File: src/rtl/mem_pkg.sv
// Shared encodings for the memory-stage load/store unit: FSM states,
// Funct3 access sizes, ResultSrc selects and access-legality helpers.
package mem_pkg;

  typedef enum logic {
    IDLE,
    WAIT_RESP
  } lsu_state_e;

  localparam logic [2:0] F3_B  = 3'b000;
  localparam logic [2:0] F3_H  = 3'b001;
  localparam logic [2:0] F3_W  = 3'b010;
  localparam logic [2:0] F3_BU = 3'b100;
  localparam logic [2:0] F3_HU = 3'b101;

  localparam logic [1:0] RS_ALU = 2'b00;
  localparam logic [1:0] RS_MEM = 2'b01;
  localparam logic [1:0] RS_PC4 = 2'b10;

  // Unsigned variants only exist for loads.
  function automatic logic f3_legal(input logic [2:0] f3, input logic is_load);
    logic ok;
    ok = 1'b0;
    case (f3)
      F3_B, F3_H, F3_W: ok = 1'b1;
      F3_BU, F3_HU:     ok = is_load;
      default:          ok = 1'b0;
    endcase
    return ok;
  endfunction

  function automatic logic misaligned(input logic [2:0] f3, input logic [1:0] lane);
    logic bad;
    bad = 1'b0;
    case (f3)
      F3_H, F3_HU: bad = lane[0];
      F3_W:        bad = (lane != 2'b00);
      default:     bad = 1'b0;
    endcase
    return bad;
  endfunction

endpackage

File: src/rtl/lsu_align.sv
// Byte-lane steering: store byte enables and lane replication, load lane
// extraction with sign/zero extension.
module lsu_align
  import mem_pkg::*;
#(
  parameter int DATA_WIDTH = 32
) (
  input  logic [2:0]            st_funct3_i,
  input  logic [1:0]            st_lane_i,
  input  logic [DATA_WIDTH-1:0] st_data_i,
  output logic [3:0]            be_o,
  output logic [DATA_WIDTH-1:0] wdata_o,
  input  logic [2:0]            ld_funct3_i,
  input  logic [1:0]            ld_lane_i,
  input  logic [DATA_WIDTH-1:0] rdata_i,
  output logic [DATA_WIDTH-1:0] ld_data_o
);

  logic [7:0]  ld_byte;
  logic [15:0] ld_half;

  always_comb begin
    be_o    = 4'b1111;
    wdata_o = st_data_i;
    case (st_funct3_i)
      F3_B, F3_BU: begin
        be_o    = 4'b0001 << st_lane_i;
        wdata_o = {(DATA_WIDTH/8){st_data_i[7:0]}};
      end
      F3_H, F3_HU: begin
        be_o    = 4'b0011 << st_lane_i;
        wdata_o = {(DATA_WIDTH/16){st_data_i[15:0]}};
      end
      default: begin
        be_o    = 4'b1111;
        wdata_o = st_data_i;
      end
    endcase
  end

  always_comb begin
    ld_byte   = rdata_i[{ld_lane_i, 3'b000} +: 8];
    ld_half   = rdata_i[{ld_lane_i[1], 4'b0000} +: 16];
    ld_data_o = rdata_i;
    case (ld_funct3_i)
      F3_B:    ld_data_o = {{(DATA_WIDTH-8){ld_byte[7]}}, ld_byte};
      F3_BU:   ld_data_o = {{(DATA_WIDTH-8){1'b0}}, ld_byte};
      F3_H:    ld_data_o = {{(DATA_WIDTH-16){ld_half[15]}}, ld_half};
      F3_HU:   ld_data_o = {{(DATA_WIDTH-16){1'b0}}, ld_half};
      default: ld_data_o = rdata_i;
    endcase
  end

endmodule

File: src/rtl/mem_stage_lsu.sv
// Memory pipeline stage: issues data-memory requests, stalls the pipe while
// the bus is busy, and holds the M/W pipeline register.
module mem_stage_lsu
  import mem_pkg::*;
#(
  parameter int DATA_WIDTH             = 32,
  parameter int PC_WIDTH               = 32,
  parameter int REGISTER_ADDRESS_WIDTH = 5
) (
  input  logic                              clk_i,
  input  logic                              rst_ni,
  input  logic                              RegWriteM_i,
  input  logic [1:0]                        ResultSrcM_i,
  input  logic                              MemWriteM_i,
  input  logic [2:0]                        Funct3M_i,
  input  logic [DATA_WIDTH-1:0]             ALUResultM_i,
  input  logic [DATA_WIDTH-1:0]             WriteDataM_i,
  input  logic [REGISTER_ADDRESS_WIDTH-1:0] RdM_i,
  input  logic [PC_WIDTH-1:0]               PCPlus4M_i,
  output logic                              dmem_req_o,
  output logic                              dmem_we_o,
  output logic [DATA_WIDTH-1:0]             dmem_addr_o,
  output logic [DATA_WIDTH-1:0]             dmem_wdata_o,
  output logic [3:0]                        dmem_be_o,
  input  logic                              dmem_ready_i,
  input  logic                              dmem_rvalid_i,
  input  logic [DATA_WIDTH-1:0]             dmem_rdata_i,
  output logic                              StallM_o,
  output logic                              MemFaultM_o,
  output logic                              RegWriteW_o,
  output logic [1:0]                        ResultSrcW_o,
  output logic [DATA_WIDTH-1:0]             ReadDataW_o,
  output logic [DATA_WIDTH-1:0]             ALUResultW_o,
  output logic [REGISTER_ADDRESS_WIDTH-1:0] RdW_o,
  output logic [PC_WIDTH-1:0]               PCPlus4W_o
);

  lsu_state_e            state_q, state_d;
  logic                  is_load, is_store, acc_fault, load_done;
  logic [1:0]            lane;
  logic [1:0]            ld_lane_q;
  logic [2:0]            ld_f3_q;
  logic [DATA_WIDTH-1:0] ld_data;

  assign lane      = ALUResultM_i[1:0];
  assign is_store  = MemWriteM_i;
  assign is_load   = (ResultSrcM_i == RS_MEM) && !MemWriteM_i;
  assign acc_fault = (is_load || is_store) &&
                     (!f3_legal(Funct3M_i, is_load) || misaligned(Funct3M_i, lane));

  assign dmem_addr_o = {ALUResultM_i[DATA_WIDTH-1:2], 2'b00};

  lsu_align #(
    .DATA_WIDTH(DATA_WIDTH)
  ) u_align (
    .st_funct3_i (Funct3M_i),
    .st_lane_i   (lane),
    .st_data_i   (WriteDataM_i),
    .be_o        (dmem_be_o),
    .wdata_o     (dmem_wdata_o),
    .ld_funct3_i (ld_f3_q),
    .ld_lane_i   (ld_lane_q),
    .rdata_i     (dmem_rdata_i),
    .ld_data_o   (ld_data)
  );

  always_ff @(posedge clk_i or negedge rst_ni) begin
    if (!rst_ni) state_q <= IDLE;
    else         state_q <= state_d;
  end

  always_comb begin
    state_d = state_q;
    case (state_q)
      IDLE:      if (is_load && !acc_fault && dmem_ready_i) state_d = WAIT_RESP;
      WAIT_RESP: if (dmem_rvalid_i) state_d = IDLE;
      default:   state_d = IDLE;
    endcase
  end

  always_comb begin
    dmem_req_o  = 1'b0;
    dmem_we_o   = 1'b0;
    StallM_o    = 1'b0;
    MemFaultM_o = 1'b0;
    load_done   = 1'b0;
    case (state_q)
      IDLE: begin
        if (acc_fault) begin
          MemFaultM_o = 1'b1;
        end else if (is_store) begin
          dmem_req_o = 1'b1;
          dmem_we_o  = 1'b1;
          StallM_o   = !dmem_ready_i;
        end else if (is_load) begin
          dmem_req_o = 1'b1;
          StallM_o   = 1'b1;
        end
      end
      WAIT_RESP: begin
        StallM_o  = !dmem_rvalid_i;
        load_done = dmem_rvalid_i;
      end
      default: ;
    endcase
    // Handshake/status outputs must read low while reset is asserted,
    // even though the M inputs may still present a memory op.
    if (!rst_ni) begin
      dmem_req_o  = 1'b0;
      StallM_o    = 1'b0;
      MemFaultM_o = 1'b0;
    end
  end

  // Lane and size are kept from the accepted request so extraction does not
  // depend on the M inputs staying frozen.
  always_ff @(posedge clk_i or negedge rst_ni) begin
    if (!rst_ni) begin
      ld_lane_q <= '0;
      ld_f3_q   <= '0;
    end else if (state_q == IDLE && dmem_req_o && !dmem_we_o && dmem_ready_i) begin
      ld_lane_q <= lane;
      ld_f3_q   <= Funct3M_i;
    end
  end

  always_ff @(posedge clk_i or negedge rst_ni) begin
    if (!rst_ni) begin
      RegWriteW_o  <= 1'b0;
      ResultSrcW_o <= '0;
      ReadDataW_o  <= '0;
      ALUResultW_o <= '0;
      RdW_o        <= '0;
      PCPlus4W_o   <= '0;
    end else if (StallM_o || MemFaultM_o) begin
      RegWriteW_o <= 1'b0;
    end else begin
      RegWriteW_o  <= RegWriteM_i;
      ResultSrcW_o <= ResultSrcM_i;
      ALUResultW_o <= ALUResultM_i;
      RdW_o        <= RdM_i;
      PCPlus4W_o   <= PCPlus4M_i;
      if (load_done) ReadDataW_o <= ld_data;
    end
  end

endmodule

File: config.mk
export PLATFORM = asap7
export DESIGN_NAME = mem_stage_lsu
export DESIGN_NICKNAME = d
export VERILOG_FILES = /design/src/rtl/mem_pkg.sv /design/src/rtl/lsu_align.sv /design/src/rtl/mem_stage_lsu.sv
export SDC_FILE = /design/constraint.sdc
export NUM_CORES = 1
export LEC_CHECK = 0
export BUFFER_PORTS_ARGS = -buffer_cell BUFx2_ASAP7_75t_R
export CAP_MARGIN = 20
export CORE_ASPECT_RATIO = 1.25
export CORE_MARGIN = 1.5
export CORE_UTILIZATION = 45
export CORNER = WC
export CTS_BUF_LIST = BUFx16f_ASAP7_75t_R
export DETAILED_ROUTE_END_ITERATION = 8
export PLACE_DENSITY = 0.86
export SLEW_MARGIN = 20
export SYNTH_ARGS = -nofsm -noshare
export SYNTH_HDL_FRONTEND = slang
export SYNTH_HIERARCHICAL = 1
export SYNTH_MINIMUM_KEEP_SIZE = 0
export SYNTH_SLANG_ARGS = --single-unit
File: constraint.sdc
# times in ps, capacitances in fF
create_clock -name clk_i -period 410 [get_ports clk_i]
set_input_delay 20.5 -clock clk_i [delete_from_list [all_inputs] [get_ports clk_i]]
set_output_delay 20.5 -clock clk_i [all_outputs]
set_load 2 [all_outputs]
File: asap7_excerpts/config.mk
# From asap7/config.mk (excerpt)
# A value set with ?= is a default, which the design's own settings replace.
export DONT_USE_CELLS          = *x1p*_ASAP7* *xp*_ASAP7*
export DONT_USE_CELLS          += SDF* ICG*
export PLACE_DENSITY ?= 0.60
export MIN_ROUTING_LAYER       ?= M2
export MIN_CLK_ROUTING_LAYER   ?= M4
export MAX_ROUTING_LAYER       ?= M7
File: asap7_excerpts/tech.lef
# From asap7/lef/asap7_tech_1x_201209.lef (excerpt)
LAYER M2
  TYPE ROUTING ;
  DIRECTION HORIZONTAL ;
  WIDTH 0.018 ;
  PITCH 0.045 0.036 ;
END M2
LAYER M3
  TYPE ROUTING ;
  DIRECTION VERTICAL ;
  PITCH 0.036 ;
  WIDTH 0.018 ;
END M3
LAYER M4
  TYPE ROUTING ;
  DIRECTION HORIZONTAL ;
  PITCH 0.048 ;
  WIDTH 0.024 ;
END M4
LAYER M5
  TYPE ROUTING ;
  DIRECTION VERTICAL ;
  PITCH 0.048 ;
  WIDTH 0.024 ;
END M5
LAYER M6
  TYPE ROUTING ;
  DIRECTION HORIZONTAL ;
  PITCH 0.064 ;
  WIDTH 0.032 ;
END M6
LAYER M7
  TYPE ROUTING ;
  DIRECTION VERTICAL ;
  PITCH 0.064 ;
  WIDTH 0.032 ;
  TYPE ROUTING ;
  DIRECTION VERTICAL ;
END M7
# From asap7/lef/asap7sc7p5t_28_R_1x_220121a.lef (excerpt)
SITE asap7sc7p5t
  CLASS CORE ;
  SIZE 0.054 BY 0.270 ;
END asap7sc7p5t
File: asap7_excerpts/setRC.tcl
# From asap7/setRC.tcl (excerpt)
# kohm/um and fF/um, for estimates until the routed wires are extracted.
set_layer_rc -layer M2 -resistance 4.62311E-02 -capacitance 1.84542E-01
set_layer_rc -layer M3 -resistance 3.63251E-02 -capacitance 1.53955E-01
set_layer_rc -layer M4 -resistance 2.03083E-02 -capacitance 1.89434E-01
set_layer_rc -layer M5 -resistance 1.93005E-02 -capacitance 1.71593E-01
set_layer_rc -layer M6 -resistance 1.18619E-02 -capacitance 1.76146E-01
set_layer_rc -layer M7 -resistance 1.25311E-02 -capacitance 1.47030E-01
set_wire_rc -signal -resistance 3.23151E-02 -capacitance 1.73323E-01
set_wire_rc -clock -resistance 5.13971E-02 -capacitance 1.44549E-01
File: asap7_excerpts/cells.lib
/* Parts of the Liberty data used for synthesis and timing (excerpt, values as in the source).
   Cells: for some kinds of gate, the type with the most total area after synthesis of the first
   run. Some cells of the worst setup path after layout of the first run are included. Some of that
   path's arcs have their delay table, in full. Of an arc's conditions, only those that set its
   delay on the path are kept. Units and nominal conditions, the same in each file, are given once.
   Everything else is left out. */
/* asap7/lib/NLDM/asap7sc7p5t_AO_RVT_SS_nldm_211120.lib.gz */
library (asap7sc7p5t_AO_RVT_SS_nldm_211120) {
  delay_model : table_lookup;
  capacitive_load_unit (1,ff);
  leakage_power_unit : "1pW";
  time_unit : "1ps";
  voltage_unit : "1V";
  nom_temperature : 100;
  nom_voltage : 0.63;
  operating_conditions (PVT_0P63V_100C) {
    process : 1;
    temperature : 100;
    voltage : 0.63;
  }
  lu_table_template (delay_template_7x7_x1) {
    variable_1 : input_net_transition;
    variable_2 : total_output_net_capacitance;
  }
  cell (AO211x2_ASAP7_75t_R) {
    area : 0.23328;
    pin (Y) {
      direction : output;
      function : "(A1 * A2) + (B) + (C)";
      max_capacitance : 92.16;
      timing () {
        related_pin : "C";
        timing_sense : positive_unate;
        timing_type : combinational;
        when : "(A1 * !A2 * !B)";
        cell_rise (delay_template_7x7_x1) {
          index_1 ("5, 10, 20, 40, 80, 160, 320");
          index_2 ("1.44, 2.88, 5.76, 11.52, 23.04, 46.08, 92.16");
          values ( \
            "30.3268, 36.03, 46.019, 64.8414, 101.875, 175.715, 323.241", \
            "31.931, 37.6281, 47.6114, 66.4461, 103.48, 177.329, 324.849", \
            "35.5353, 41.2141, 51.2941, 70.1111, 107.11, 180.926, 328.456", \
            "42.7297, 48.4014, 58.3731, 77.2288, 114.307, 188.174, 335.711", \
            "54.8279, 60.7239, 70.8862, 89.7783, 126.825, 200.687, 348.236", \
            "72.3301, 78.7306, 89.261, 108.323, 145.591, 219.319, 366.9", \
            "98.3706, 105.578, 116.836, 136.247, 173.492, 247.307, 394.86" \
          );
        }
      }
    }
    pin (A1) {
      direction : input;
      capacitance : 0.843544;
    }
    pin (A2) {
      direction : input;
      capacitance : 0.793978;
    }
    pin (B) {
      direction : input;
      capacitance : 0.768002;
    }
    pin (C) {
      direction : input;
      capacitance : 0.807729;
    }
  }
  cell (AO22x2_ASAP7_75t_R) {
    area : 0.1458;
    leakage_power () {
      value : 2634.74;
    }
    pin (Y) {
      direction : output;
      function : "(A1 * A2) + (B1 * B2)";
      max_capacitance : 92.16;
    }
    pin (A1) {
      direction : input;
      capacitance : 0.470834;
    }
    pin (A2) {
      direction : input;
      capacitance : 0.516788;
    }
    pin (B1) {
      direction : input;
      capacitance : 0.504317;
    }
    pin (B2) {
      direction : input;
      capacitance : 0.543511;
    }
  }
}
/* asap7/lib/NLDM/asap7sc7p5t_INVBUF_RVT_SS_nldm_220122.lib.gz */
library (asap7sc7p5t_INVBUF_RVT_SS_nldm_211120) {
  lu_table_template (delay_template_7x7_x1) {
    variable_1 : input_net_transition;
    variable_2 : total_output_net_capacitance;
  }
  cell (BUFx2_ASAP7_75t_R) {
    area : 0.0729;
    leakage_power () {
      value : 1885.9;
    }
    pin (Y) {
      direction : output;
      function : "A";
      max_capacitance : 92.16;
    }
    pin (A) {
      direction : input;
      capacitance : 0.5065;
    }
  }
  cell (BUFx3_ASAP7_75t_R) {
    area : 0.08748;
    pin (Y) {
      direction : output;
      function : "A";
      max_capacitance : 92.16;
      timing () {
        related_pin : "A";
        timing_sense : positive_unate;
        timing_type : combinational;
        cell_fall (delay_template_7x7_x1) {
          index_1 ("5, 10, 20, 40, 80, 160, 320");
          index_2 ("1.44, 2.88, 5.76, 11.52, 23.04, 46.08, 92.16");
          values ( \
            "24.8193, 28.1881, 33.8516, 43.8214, 62.7618, 100.097, 174.548", \
            "26.432, 29.8185, 35.4588, 45.4512, 64.3912, 101.754, 176.216", \
            "30.0864, 33.4763, 39.1304, 49.1311, 68.0859, 105.434, 179.877", \
            "37.0392, 40.4033, 46.0787, 56.0753, 74.8951, 112.239, 186.67", \
            "47.6339, 51.3206, 57.2445, 67.4644, 86.3942, 123.388, 197.774", \
            "61.529, 65.5229, 72.0153, 82.5057, 101.724, 138.992, 212.794", \
            "79.2514, 83.8899, 91.0093, 102.165, 121.673, 158.937, 233.361" \
          );
        }
      }
    }
    pin (A) {
      direction : input;
      capacitance : 0.587707;
    }
  }
  cell (INVx1_ASAP7_75t_R) {
    area : 0.04374;
    leakage_power () {
      value : 707.158;
    }
    pin (Y) {
      direction : output;
      function : "!A";
      max_capacitance : 46.08;
    }
    pin (A) {
      direction : input;
      capacitance : 0.578766;
    }
  }
}
/* asap7/lib/NLDM/asap7sc7p5t_SEQ_RVT_SS_nldm_220123.lib */
library (asap7sc7p5t_SEQ_RVT_SS_nldm_220123) {
  lu_table_template (delay_template_7x7) {
    variable_1 : input_net_transition;
    variable_2 : total_output_net_capacitance;
  }
  cell (DFFASRHQNx1_ASAP7_75t_R) {
    area : 0.37908;
    leakage_power () {
      value : 4004.39;
    }
    pin (QN) {
      direction : output;
      function : "IQN";
      max_capacitance : 46.08;
      timing () {
        related_pin : "CLK";
        timing_sense : non_unate;
        timing_type : rising_edge;
        cell_fall (delay_template_7x7) {
          index_1 ("5, 10, 20, 40, 80, 160, 320");
          index_2 ("0.72, 1.44, 2.88, 5.76, 11.52, 23.04, 46.08");
          values ( \
            "80.3453, 89.6984, 103.894, 124.444, 157.11, 215.258, 327.35", \
            "82.1774, 91.5516, 105.75, 126.286, 158.988, 217.08, 329.112", \
            "85.879, 95.2297, 109.433, 129.978, 162.66, 220.817, 332.963", \
            "92.7843, 102.134, 116.347, 136.878, 169.595, 227.733, 339.94", \
            "103.8, 113.186, 127.4, 147.952, 180.674, 238.76, 350.848", \
            "119.48, 128.851, 143.06, 163.615, 196.357, 254.443, 366.515", \
            "141.763, 151.05, 165.217, 185.76, 218.484, 276.574, 388.898" \
          );
        }
      }
    }
    pin (CLK) {
      direction : input;
      capacitance : 0.433982;
    }
    pin (D) {
      direction : input;
      capacitance : 0.527811;
    }
    pin (RESETN) {
      direction : input;
      capacitance : 0.704025;
    }
    pin (SETN) {
      direction : input;
      capacitance : 1.02641;
    }
    ff (IQN,IQNN) {
      clear : "!SETN";
      clocked_on : "CLK";
      next_state : "!D";
      preset : "!RESETN";
    }
  }
}
/* asap7/lib/NLDM/asap7sc7p5t_SIMPLE_RVT_SS_nldm_211120.lib.gz */
library (asap7sc7p5t_SIMPLE_RVT_SS_nldm_211120) {
  cell (AND2x2_ASAP7_75t_R) {
    area : 0.08748;
    leakage_power () {
      value : 2258.46;
    }
    pin (Y) {
      direction : output;
      function : "(A * B)";
      max_capacitance : 92.16;
    }
    pin (A) {
      direction : input;
      capacitance : 0.447496;
    }
    pin (B) {
      direction : input;
      capacitance : 0.490388;
    }
  }
}
Word-level counts from Yosys, hierarchy flattened
Index checks and enable logic that the tools add are counted.
- flip-flop bits (word level): 110
- input port bits: 144
- output and inout bits: 176
- word-level logic and storage cells: 72
- eq/ne operators: 8
- shift operators: 4
- multiplexer cells: 25
- bitwise gates (word level): 2
- reduce and logical (&&, ||, !) cells: 24
- operators by type and width (cell ; number):
    one-hot mux 32 bit (4 select lines) ; 1
    one-hot mux 32 bit (2 select lines) ; 1
    variable part select 32 x 6 -> 16 bit ; 1
    variable part select 32 x 6 -> 8 bit ; 1
    two-way mux 1 bit ; 18
    equality test 3 bit (second input constant) ; 4
    one-hot mux 1 bit (2 select lines) ; 4
    one-hot mux 4 bit (2 select lines) ; 1
    logical AND 1 bit ; 7
    equality test 3 x 1 -> 1 bit (second input constant) ; 2
    logical NOT 1 bit ; 6
    logical NOT 3 bit ; 2
    OR reduction 2 bit ; 3
    << shifter 1 x 2 -> 4 bit (first input constant) ; 1
    << shifter 2 x 2 -> 4 bit (first input constant) ; 1
    equality test 3 x 2 -> 1 bit (second input constant) ; 1
    logical OR 1 bit ; 3
    OR reduction 3 bit ; 1
    equality test 2 x 1 -> 1 bit (second input constant) ; 1
    NOT 1 bit ; 2
    AND reduction 2 bit ; 1
    nonzero test 2 bit ; 1

Longest topological paths before layout
Gate-level depths: netlist of the first run.
- word-level depth: 12
- gate-level depth with buffers: 9
- mapped depth without buffers: 7

Modules after synthesis
Netlist of the first run, hierarchy kept.
- modules (own cells, without submodules) (module ; times used ; cells an instance ; area each (sq um) ; seq. area each (sq um)):
    mem_stage_lsu ; 1 ; 529 ; 78.586 ; 41.699
    lsu_align ; 1 ; 192 ; 18.560 ; 0.000

Worst setup path before layout of the first run
Ideal clock, no wire load.
- kind: reg2reg
- start point: register ld_lane_q[1]
- end point: register ReadDataW_o[19]
- setup time: 11.9 ps
- arrival time: 415.8 ps
- required time: 398.1 ps
- slack: -17.8 ps
- cell stages (with the launch flop): 9
- path buffers: 1
- clock period less this slack: 427.8 ps
- cells stage by stage: DFFASRHQNx1 INVx1 INVx2 AO21x1 AO22x2 BUFx6f AO221x2 OR3x1 OA21x2
- longest elaborated chain between the ends: 2
- elaborated cells between the ends (all ways): 3
- classes of those cells: 2 x shift; 1 x mux
- RTL lines (what ; line ; text):
    start: declaration ; mem_stage_lsu.sv:41 ; logic [1:0] ld_lane_q;
    start signal: assignment ; mem_stage_lsu.sv:122 ; ld_lane_q <= lane;
    variable part select 32 x 6 -> 16 bit or variable part select 32 x 6 -> 8 bit (tied branches) ; lsu_align.sv:43, lsu_align.sv:42 ;
    one-hot mux 32 bit (4 select lines) * ; lsu_align.sv:45 ; case (ld_funct3_i)
    via ld_data[19] ; mem_stage_lsu.sv:43 ; logic [DATA_WIDTH-1:0] ld_data;
    end signal: assignment ; mem_stage_lsu.sv:143 ; if (load_done) ReadDataW_o <= ld_data;
    end: declaration ; mem_stage_lsu.sv:32 ; output logic [DATA_WIDTH-1:0] ReadDataW_o,
The timed path passes the listed nets; every way through them passes the cells marked *.
A chain may end at the register's enable or synchronous reset.

Worst setup path after layout of the first run
- start point: register state_q
- end point: register PCPlus4W_o[14]
- longest elaborated chain between the ends: 4
- elaborated cells between the ends (all ways): 6
- classes of those cells: 4 x mux; 1 x bitwise; 1 x reduce/logical
- RTL lines (what ; line ; text):
    start: declaration ; mem_stage_lsu.sv:38 ; lsu_state_e state_q, state_d;
    start signal: assignment ; mem_stage_lsu.sv:69 ; else state_q <= state_d;
    NOT 1 bit ; -- ;
    one-hot mux 1 bit (2 select lines) ; mem_stage_lsu.sv:87 ; case (state_q)
    two-way mux 1 bit ; mem_stage_lsu.sv:108 ; if (!rst_ni) begin
    logical OR 1 bit * ; mem_stage_lsu.sv:135 ; end else if (StallM_o || MemFaultM_o) begin
    end signal: assignment ; mem_stage_lsu.sv:142 ; PCPlus4W_o <= PCPlus4M_i;
    end: declaration ; mem_stage_lsu.sv:35 ; output logic [PC_WIDTH-1:0] PCPlus4W_o
Mark *: on every way between the ends. The rest lies on a longest branch, timed or not.

Use of the excerpt's cells after synthesis of the first run
- instances and area (library cell ; number ; area of all instances (sq um)):
    DFFASRHQNx1 ; 110 ; 41.699
    AO22x2 ; 70 ; 10.206
    AND2x2 ; 108 ; 9.448
    INVx1 ; 125 ; 5.468
    BUFx2 ; 74 ; 5.395
    AO211x2 ; 1 ; 0.233
    BUFx3 ; 1 ; 0.087
    other types (25) ; 232 ; 24.611
    total ; 721 ; 97.147

Cell delays on the worst setup path of the routed design of the first run
Extracted parasitics: loads include the wires, and delays are computed at the effective capacitance, not at the whole load.
- kind: reg2reg
- clock arrival at the launching flip-flop: 67.1 ps
- arcs (library cell ; arc ; transitions ; wire delay to the input (ps) ; input slew (ps) ; load capacitance (fF) ; cell delay (ps)):
    DFFASRHQNx1 ; CLK to QN ; rise to fall ; 0.0 ; 20.0 ; 2.57 ; 106.2
    BUFx3 ; A to Y ; fall to fall ; 0.3 ; 57.4 ; 1.09 ; 40.8
    NAND2x1 ; A to Y ; fall to rise ; 0.1 ; 13.1 ; 0.89 ; 19.0
    AO211x2 ; C to Y ; rise to rise ; 0.0 ; 23.0 ; 4.41 ; 47.5
    INVx4 ; A to Y ; rise to fall ; 0.3 ; 42.1 ; 2.20 ; 16.0
    AO221x2 ; C to Y ; fall to fall ; 0.1 ; 15.8 ; 5.42 ; 72.6
    BUFx6f ; A to Y ; fall to fall ; 0.5 ; 44.6 ; 16.62 ; 48.0
    AO22x2 ; A2 to Y ; fall to fall ; 4.9 ; 41.8 ; 0.74 ; 45.5
- arrival time: 469.0 ps
- required time: 467.0 ps
- slack: -2.0 ps

==> results.txt, run 1 <==
Run status - finished with violations
Violated checks - setup timing
Worst EP arrival - 469 ps
Slew headroom - 36.7%
Class of the worst hold path - input port to register
CORE AREA - 213 um2
# IOs - 320
Fin crit share - 100%
Startpoint Class - register
Hold_ws - 5.30 ps
Largest net degree at the start of global routing - 82
Row cnt - 60
WP buf/inv - 3
H-tree Lvls - 3
Cell area power density - 7230 nW/um2
Total Die Area - 314 um2
Crit path kind - register to register
Starting DRT DRC Count - 145
PortBufs - 317
WP data required - 467 ps
RSZ-0062 raised after global routing - true
Clock sink total - 110
Final setup margin - -2.02 ps
Least-Margin Pin Slew - 202 ps
Cell Chain, Critical Path - BUFx3 -> NAND2x1 -> AO211x2 -> INVx4 -> AO221x2 -> BUFx6f -> AO22x2
DRT Wirelength - 2680 um
Post-Syn Instances - 721
Skew final - 4.80 ps
Post-route antenna net violation count - 0
Clk root buf - BUFx16f
Layout Nets - 1271
Drt first pass iters - 4
Clk buf depth - 2
Most frequent cell after synthesis - INVx1
Die H - 19.4 um
CTS tree - done
Slowest cell on the critical path - DFFASRHQNx1
Cell taking the most area after synthesis - DFFASRHQNx1
Post-route cell area - 130 um2
Area grow syn2layout - 34.0%
DRC - 0
Asr flop ratio synth - 100%
Starting Density - 45.7%
Antenna Cells - 0
Post-layout min period - 412 ps
Gpl congestion - 0.578
Placed cells - 1219
Max stage delay on crit path - 106 ps
DR vias - 8111
Placement Cell Area - 124 um2
Total gr overflow - 0
Ratio of cells with drive above 1 in the final layout - 53.8%
Endpoints failing hold - 0
YS warnings - 33
Cts bufs inserted - 9
Via density - 6.48
Main synth FF type - DFFASRHQNx1
Max Clock Freq - 2.43 GHz
Final count of negative-setup-slack endpoints - 5
Mapped Avg Cell Area - 0.135 um2
Area share of the largest cell type after synthesis - 42.9%
Critical Path End Type - register
Vias in the first global route - 7834
All-Layer GR Usage - 10.0%
Post-synthesis register bit count - 110
Layout Utilization - 61.2%
Mean routed wirelength per cell - 2.14 um
Worst VDD drop - 2.58 mV
Synth top area cells - DFFASRHQNx1 (43%), AO22x2 (11%), AND2x2 (9.7%)
Max-cap check violation count - 0
Synth cell types - 32
First-pass GRT wire length - 4090 um
Top cells by count, synth - INVx1 (125), DFFASRHQNx1 (110), AND2x2 (108), AO21x1 (95), BUFx2 (74)
DIE WIDTH - 16.1 um
Leak Pwr - 1280 nW
Post-synthesis sequential area ratio - 42.9%
DP Wirelength - 2130 um
Mapped Area - 97.1 um2
Clock latency on the worst-skew pair - 67 ps
Max-slew violations - 0
Delay-heaviest family, CP - compound AO/OA/AOI/OAI gates
Worst-path clk slew - 25 ps
Worst-path maximum fanout - 24
Post-route insts no fill - 1252
-- worst paths after layout --
check / end / from / cells after the start / slack (ps)
max in group asynchronous: PCPlus4W_o[27]$_DFFE_PN0N_ / rst_ni / 5 / 185
max: PCPlus4W_o[14]$_DFFE_PN0N_ / state_q$_DFF_PN0_ / 7 / -2
min reg2reg: ALUResultW_o[18]$_DFFE_PN0N_ / ALUResultW_o[18]$_DFFE_PN0N_ / 1 / 85
min in group asynchronous: state_q$_DFF_PN0_ / rst_ni / 3 / 21
max reg2reg: PCPlus4W_o[14]$_DFFE_PN0N_ / state_q$_DFF_PN0_ / 7 / -2
min: PCPlus4W_o[10]$_DFFE_PN0N_ / PCPlus4M_i[10] / 3 / 5
-- power by group --
part           internal [W]  total (W)  switching [W]
sequential         0.000283   0.000312      0.0000291
combinational      0.000199   0.000393       0.000193
clock              0.000128   0.000235       0.000107
-- state kept, by name, summed over array words and instances, names as in the netlist --
signal and count:
ReadDataW_o 32, ResultSrcW_o 2, ALUResultW_o 32, RegWriteW_o 1
ld_lane_q 2, PCPlus4W_o 32, ld_f3_q 3, RdW_o 5
state_q 1
-- per-stage QoR --
| stage | power (W) | setup TNS [ps] | setup slack, ps |
|---|---|---|---|
| after floorplan | 0.000591 | -0.857 | -0.857 |
| after global placement | 0.000698 | 0 | 18.5 |
| after detailed placement | 0.000704 | 0 | 9.53 |
| after CTS | 0.000939 | -0.759 | -0.749 |
| after global routing | 0.000972 | -383 | -10.9 |
| final | 0.000941 | -6.70 | -2.02 |
-- area by class of cell --
class / instances / area [um2]
clock buffer: 9 / 2.89
clock inverter: 7 / 1.20
fill: 1079 / 82.4
inverter: 129 / 5.83
multi-input combinational: 393 / 41.6
sequential: 110 / 41.7
tap: 120 / 3.50
tie: 112 / 4.90
timing repair buffer: 372 / 28.5
-- cells in the final DEF, fill, tap and decap left out, types with 3 or more instances in the layout --
cell	netlist	layout
INVx2	2	6
AOI22x1	4	4
BUFx3	1	8
BUFx16f	0	10
AO32x1	7	7
AO221x1	5	4
AO221x2	14	15
BUFx2	74	350
NAND2x1	3	3
AND2x2	108	108
BUFx6f	5	4
INVx1	125	121
NOR2x1	38	37
BUFx5	0	3
AO22x1	10	10
AOI21x1	10	10
DFFASRHQNx1	110	110
TIEHIx1	1	110
OR3x1	3	3
AND3x1	4	4
OR2x2	3	3
AO21x1	95	95
AO22x2	70	70
OA21x2	10	10
-- logic make-up (layout without fill, tap and decap cells) --
logic type / Yosys count / after routing / synth area share [%]
other: 2 / 112 / 0.0900
AND/OR/NAND/NOR: 165 / 165 / 15.0
buffers and inverters: 216 / 517 / 14.2
AO/OA/AOI/OAI: 228 / 228 / 27.8
flip-flops: 110 / 110 / 42.9
-- tightest hold or removal path, stage by stage --
cell and delay [ps]:
BUFx2 23, AND2x2 28, AO22x2 29
-- layer usage --
metal  wire [um]  vias up  GRT usage [%]  share of wire [%]
M1             -     3031              -                  -
M3          1260      709           20.0                 47
M7             0        -              0                  0
M5           212        0           4.83                7.9
M2           840     4169           19.6                 31
M6             0        0              0                  0
M4           364      202           4.86                 14
-- what timing repair did --
item                                    in CTS  in global routing
pin swaps                                    1                 12
hold buffers                                 4                  1
resized for setup                            3                 16
setup buffers                                4                  4
gates cloned                                 1                  1
endpoints found under the setup margin       1                 78
hold endpoints to repair                     3                 22
Power figures use the tool's default switching activity.
==> run 2: changes to the inputs <==
--- a/config.mk
+++ b/config.mk
@@ -14,9 +14,11 @@
 export CTS_BUF_LIST = BUFx16f_ASAP7_75t_R
 export DETAILED_ROUTE_END_ITERATION = 8
 export PLACE_DENSITY = 0.86
+export SETUP_SLACK_MARGIN = 5.0
 export SLEW_MARGIN = 20
 export SYNTH_ARGS = -nofsm -noshare
 export SYNTH_HDL_FRONTEND = slang
 export SYNTH_HIERARCHICAL = 1
 export SYNTH_MINIMUM_KEEP_SIZE = 0
 export SYNTH_SLANG_ARGS = --single-unit
+export TNS_END_PERCENT = 30
==> run 2 against run 1 <==
The run still ends with setup timing unresolved. Flip-flop and latch count stayed put. Via count is essentially flat. Largest power group unchanged. First-iteration DRC count grew 1.4%. Sequential share of layout area up 0.079 points. Non-clock buffer count fell by 3. Combinational power barely moved. Sequential power is essentially flat.
==> results.txt, run 2 (same netlist as run 1, synthesis figures left out) <==
M2 Use GR - 19.6%
Worst VDD drop - 2.58 mV
Hold Path Stages - 3
M3 usage - 20.0%
PortBufs - 317
Skew final - 4.90 ps
Die H - 19.4 um
Post-route cell area - 130 um2
Area grow syn2layout - 33.7%
Layout Nets - 1268
First-pass GRT wire length - 4090 um
Placement Cell Area - 124 um2
Via density - 6.50
Reg area - 41.7 um2
Crit path kind - register to register
Final setup margin - -3.77 ps
Combinational power share - 41.7%
Total Die Area - 314 um2
WP depth - 6
Clk root buf - BUFx16f
Most common cell after layout, fill and taps aside - BUFx2
M4 GRT Util - 4.86%
WP buf/inv - 2
Delay-heaviest family, CP - flip-flops
Cts bufs inserted - 9
Leading registers by flop count - ALUResultW_o: 32 flops, PCPlus4W_o: 32 flops, ReadDataW_o: 32 flops
Fill cell count - 1071
Largest net degree at the start of global routing - 82
Cell internal pwr - 0.000610 W
Clock latency on the worst-skew pair - 67 ps
Final Power - 0.000940 W
Max stage delay on crit path - 107 ps
Sw power - 0.000329 W
Fin crit share - 101%
Crit path to - PCPlus4W_o[29]$_DFFE_PN0N_
Critical Path End Type - register
Switching share of power - 35.0%
Slew headroom - 36.0%
Gpl congestion - 0.578
Run status - finished with violations
Gr busiest metal - M3
Multi-input gate area - 41.6 um2
DP Wirelength - 2130 um
Mean routed wirelength per cell - 2.14 um
Reg2reg setup slack - -4 ps
Starting Density - 45.7%
Post-route insts no fill - 1249
Endpoints failing hold - 0
Post-layout min period - 414 ps
Vias in the first global route - 7834
Final count of negative-setup-slack endpoints - 11
Cell area power density - 7240 nW/um2
Startpoint Class - register
Max-slew violations - 0
Worst EP arrival - 448 ps
Critical path launch point - state_q$_DFF_PN0_
Post-route antenna net violation count - 0
Worst Reg-to-Reg Cells - 6
H-tree Lvls - 3
RSZ-0062 raised after global routing - true
DR vias - 8113
Most frequent cells in the layout - BUFx2 (349), INVx1 (122), DFFASRHQNx1 (110), TIEHIx1 (110), AND2x2 (108)
DRC - 0
Worst-path maximum fanout - 71
Total gr overflow - 0
Placed cells - 1219
Row cnt - 60
All-Layer GR Usage - 10.0%
DIE WIDTH - 16.1 um
CORE AREA - 213 um2
Clk buf depth - 2
RR Startpoint - state_q$_DFF_PN0_
Ratio of cells with drive above 1 in the final layout - 53.6%
Worst-path clk slew - 25 ps
# IOs - 320
WP data required - 445 ps
Starting DRT DRC Count - 147
Clock group share of total power - 25.1%
Clock sink total - 110
CTS tree - done
Slowest cell on the critical path - DFFASRHQNx1
DRT Wirelength - 2670 um
Leak Pwr - 1270 nW
Antenna Cells - 0
Least-Margin Pin Slew - 205 ps
Class of the worst hold path - input port to register
RR Endpoint - PCPlus4W_o[29]$_DFFE_PN0N_
Max-cap check violation count - 0
Cell Chain, Critical Path - BUFx3 -> NAND2x1 -> AO211x2 -> BUFx12f -> AND2x2 -> AO22x2
Drt first pass iters - 4
Seq pwr share - 33.2%
Hold_ws - 5.34 ps
Violated checks - setup timing
Max Clock Freq - 2.42 GHz
-- run 2: cell types whose count changed in the layout (fill, tap and decap cells not counted) --
cell	before	now
BUFx2	350	349
BUFx4f	2	0
INVx1	121	122
INVx2	6	5
-- run 2: cell type report --
cell class / instances / area share [%]
clock inverters: 7 / 0.921
well taps: 120 / 2.69
inverters: 129 / 4.48
clock buffers: 9 / 2.22
multi-input cells: 393 / 32.1
tie cells: 112 / 3.77
repair buffers: 369 / 21.7
flip-flops and latches: 110 / 32.1
-- run 2: per-stage QoR --
stage          util, %  setup WS (ps)  TNS [ps]
5_1_grt           61.1          -8.46      -269
6_report          61.1          -3.77     -30.1
3_3_place_gp      58.3           18.5         0
3_5_place_dp      58.3           9.53         0
4_1_cts           60.6          0.437         0
2_1_floorplan        -         -0.857    -0.857
-- run 2: what timing repair did --
| item | CTS | global route |
|---|---|---|
| endpoints found under the hold margin | 3 | 22 |
| gates resized for setup | 6 | 9 |
| gates cloned | 1 | 0 |
| hold buffers | 4 | 1 |
| pin swaps | 1 | 19 |
| setup buffers | 4 | 2 |
| setup endpoints to repair | 1 | 80 |
-- run 2: layer usage --
layer  vias up  wire length (um)  part of all wire [%]
M7           -                 0                     0
M6           0                 0                     0
M5           0               219                   8.2
M4         199               344                    13
M3         675              1250                    47
M2        4214               854                    32
M1        3025                 -                     -
-- run 2: worst min-delay path by stage --
stage / from / to / slack, ps
6_report: PCPlus4M_i[10] / PCPlus4W_o[10]$_DFFE_PN0N_ / 5
3_3_place_gp: RegWriteM_i / RegWriteW_o$_DFF_PN0_ / 48
4_1_cts: RdM_i[4] / RdW_o[4]$_DFFE_PN0N_ / 7
5_1_grt: PCPlus4M_i[19] / PCPlus4W_o[19]$_DFFE_PN0N_ / 3
2_1_floorplan: rst_ni / ALUResultW_o[0]$_DFFE_PN0N_ / -8
3_5_place_dp: RegWriteM_i / RegWriteW_o$_DFF_PN0_ / 48
-- run 2: power by group through the flow --
stage               registers, W  logic, W  clock network (W)
floorplan               0.000312  0.000279                  0
global placement        0.000315  0.000383                  0
detailed placement      0.000316  0.000388                  0
CTS                     0.000313  0.000390           0.000236
global route            0.000315  0.000412           0.000245
finish                  0.000312  0.000392           0.000235
-- run 2: worst min-delay path: stages --
cell and delay [ps]:
BUFx2 23, AND2x2 28, AO22x2 29
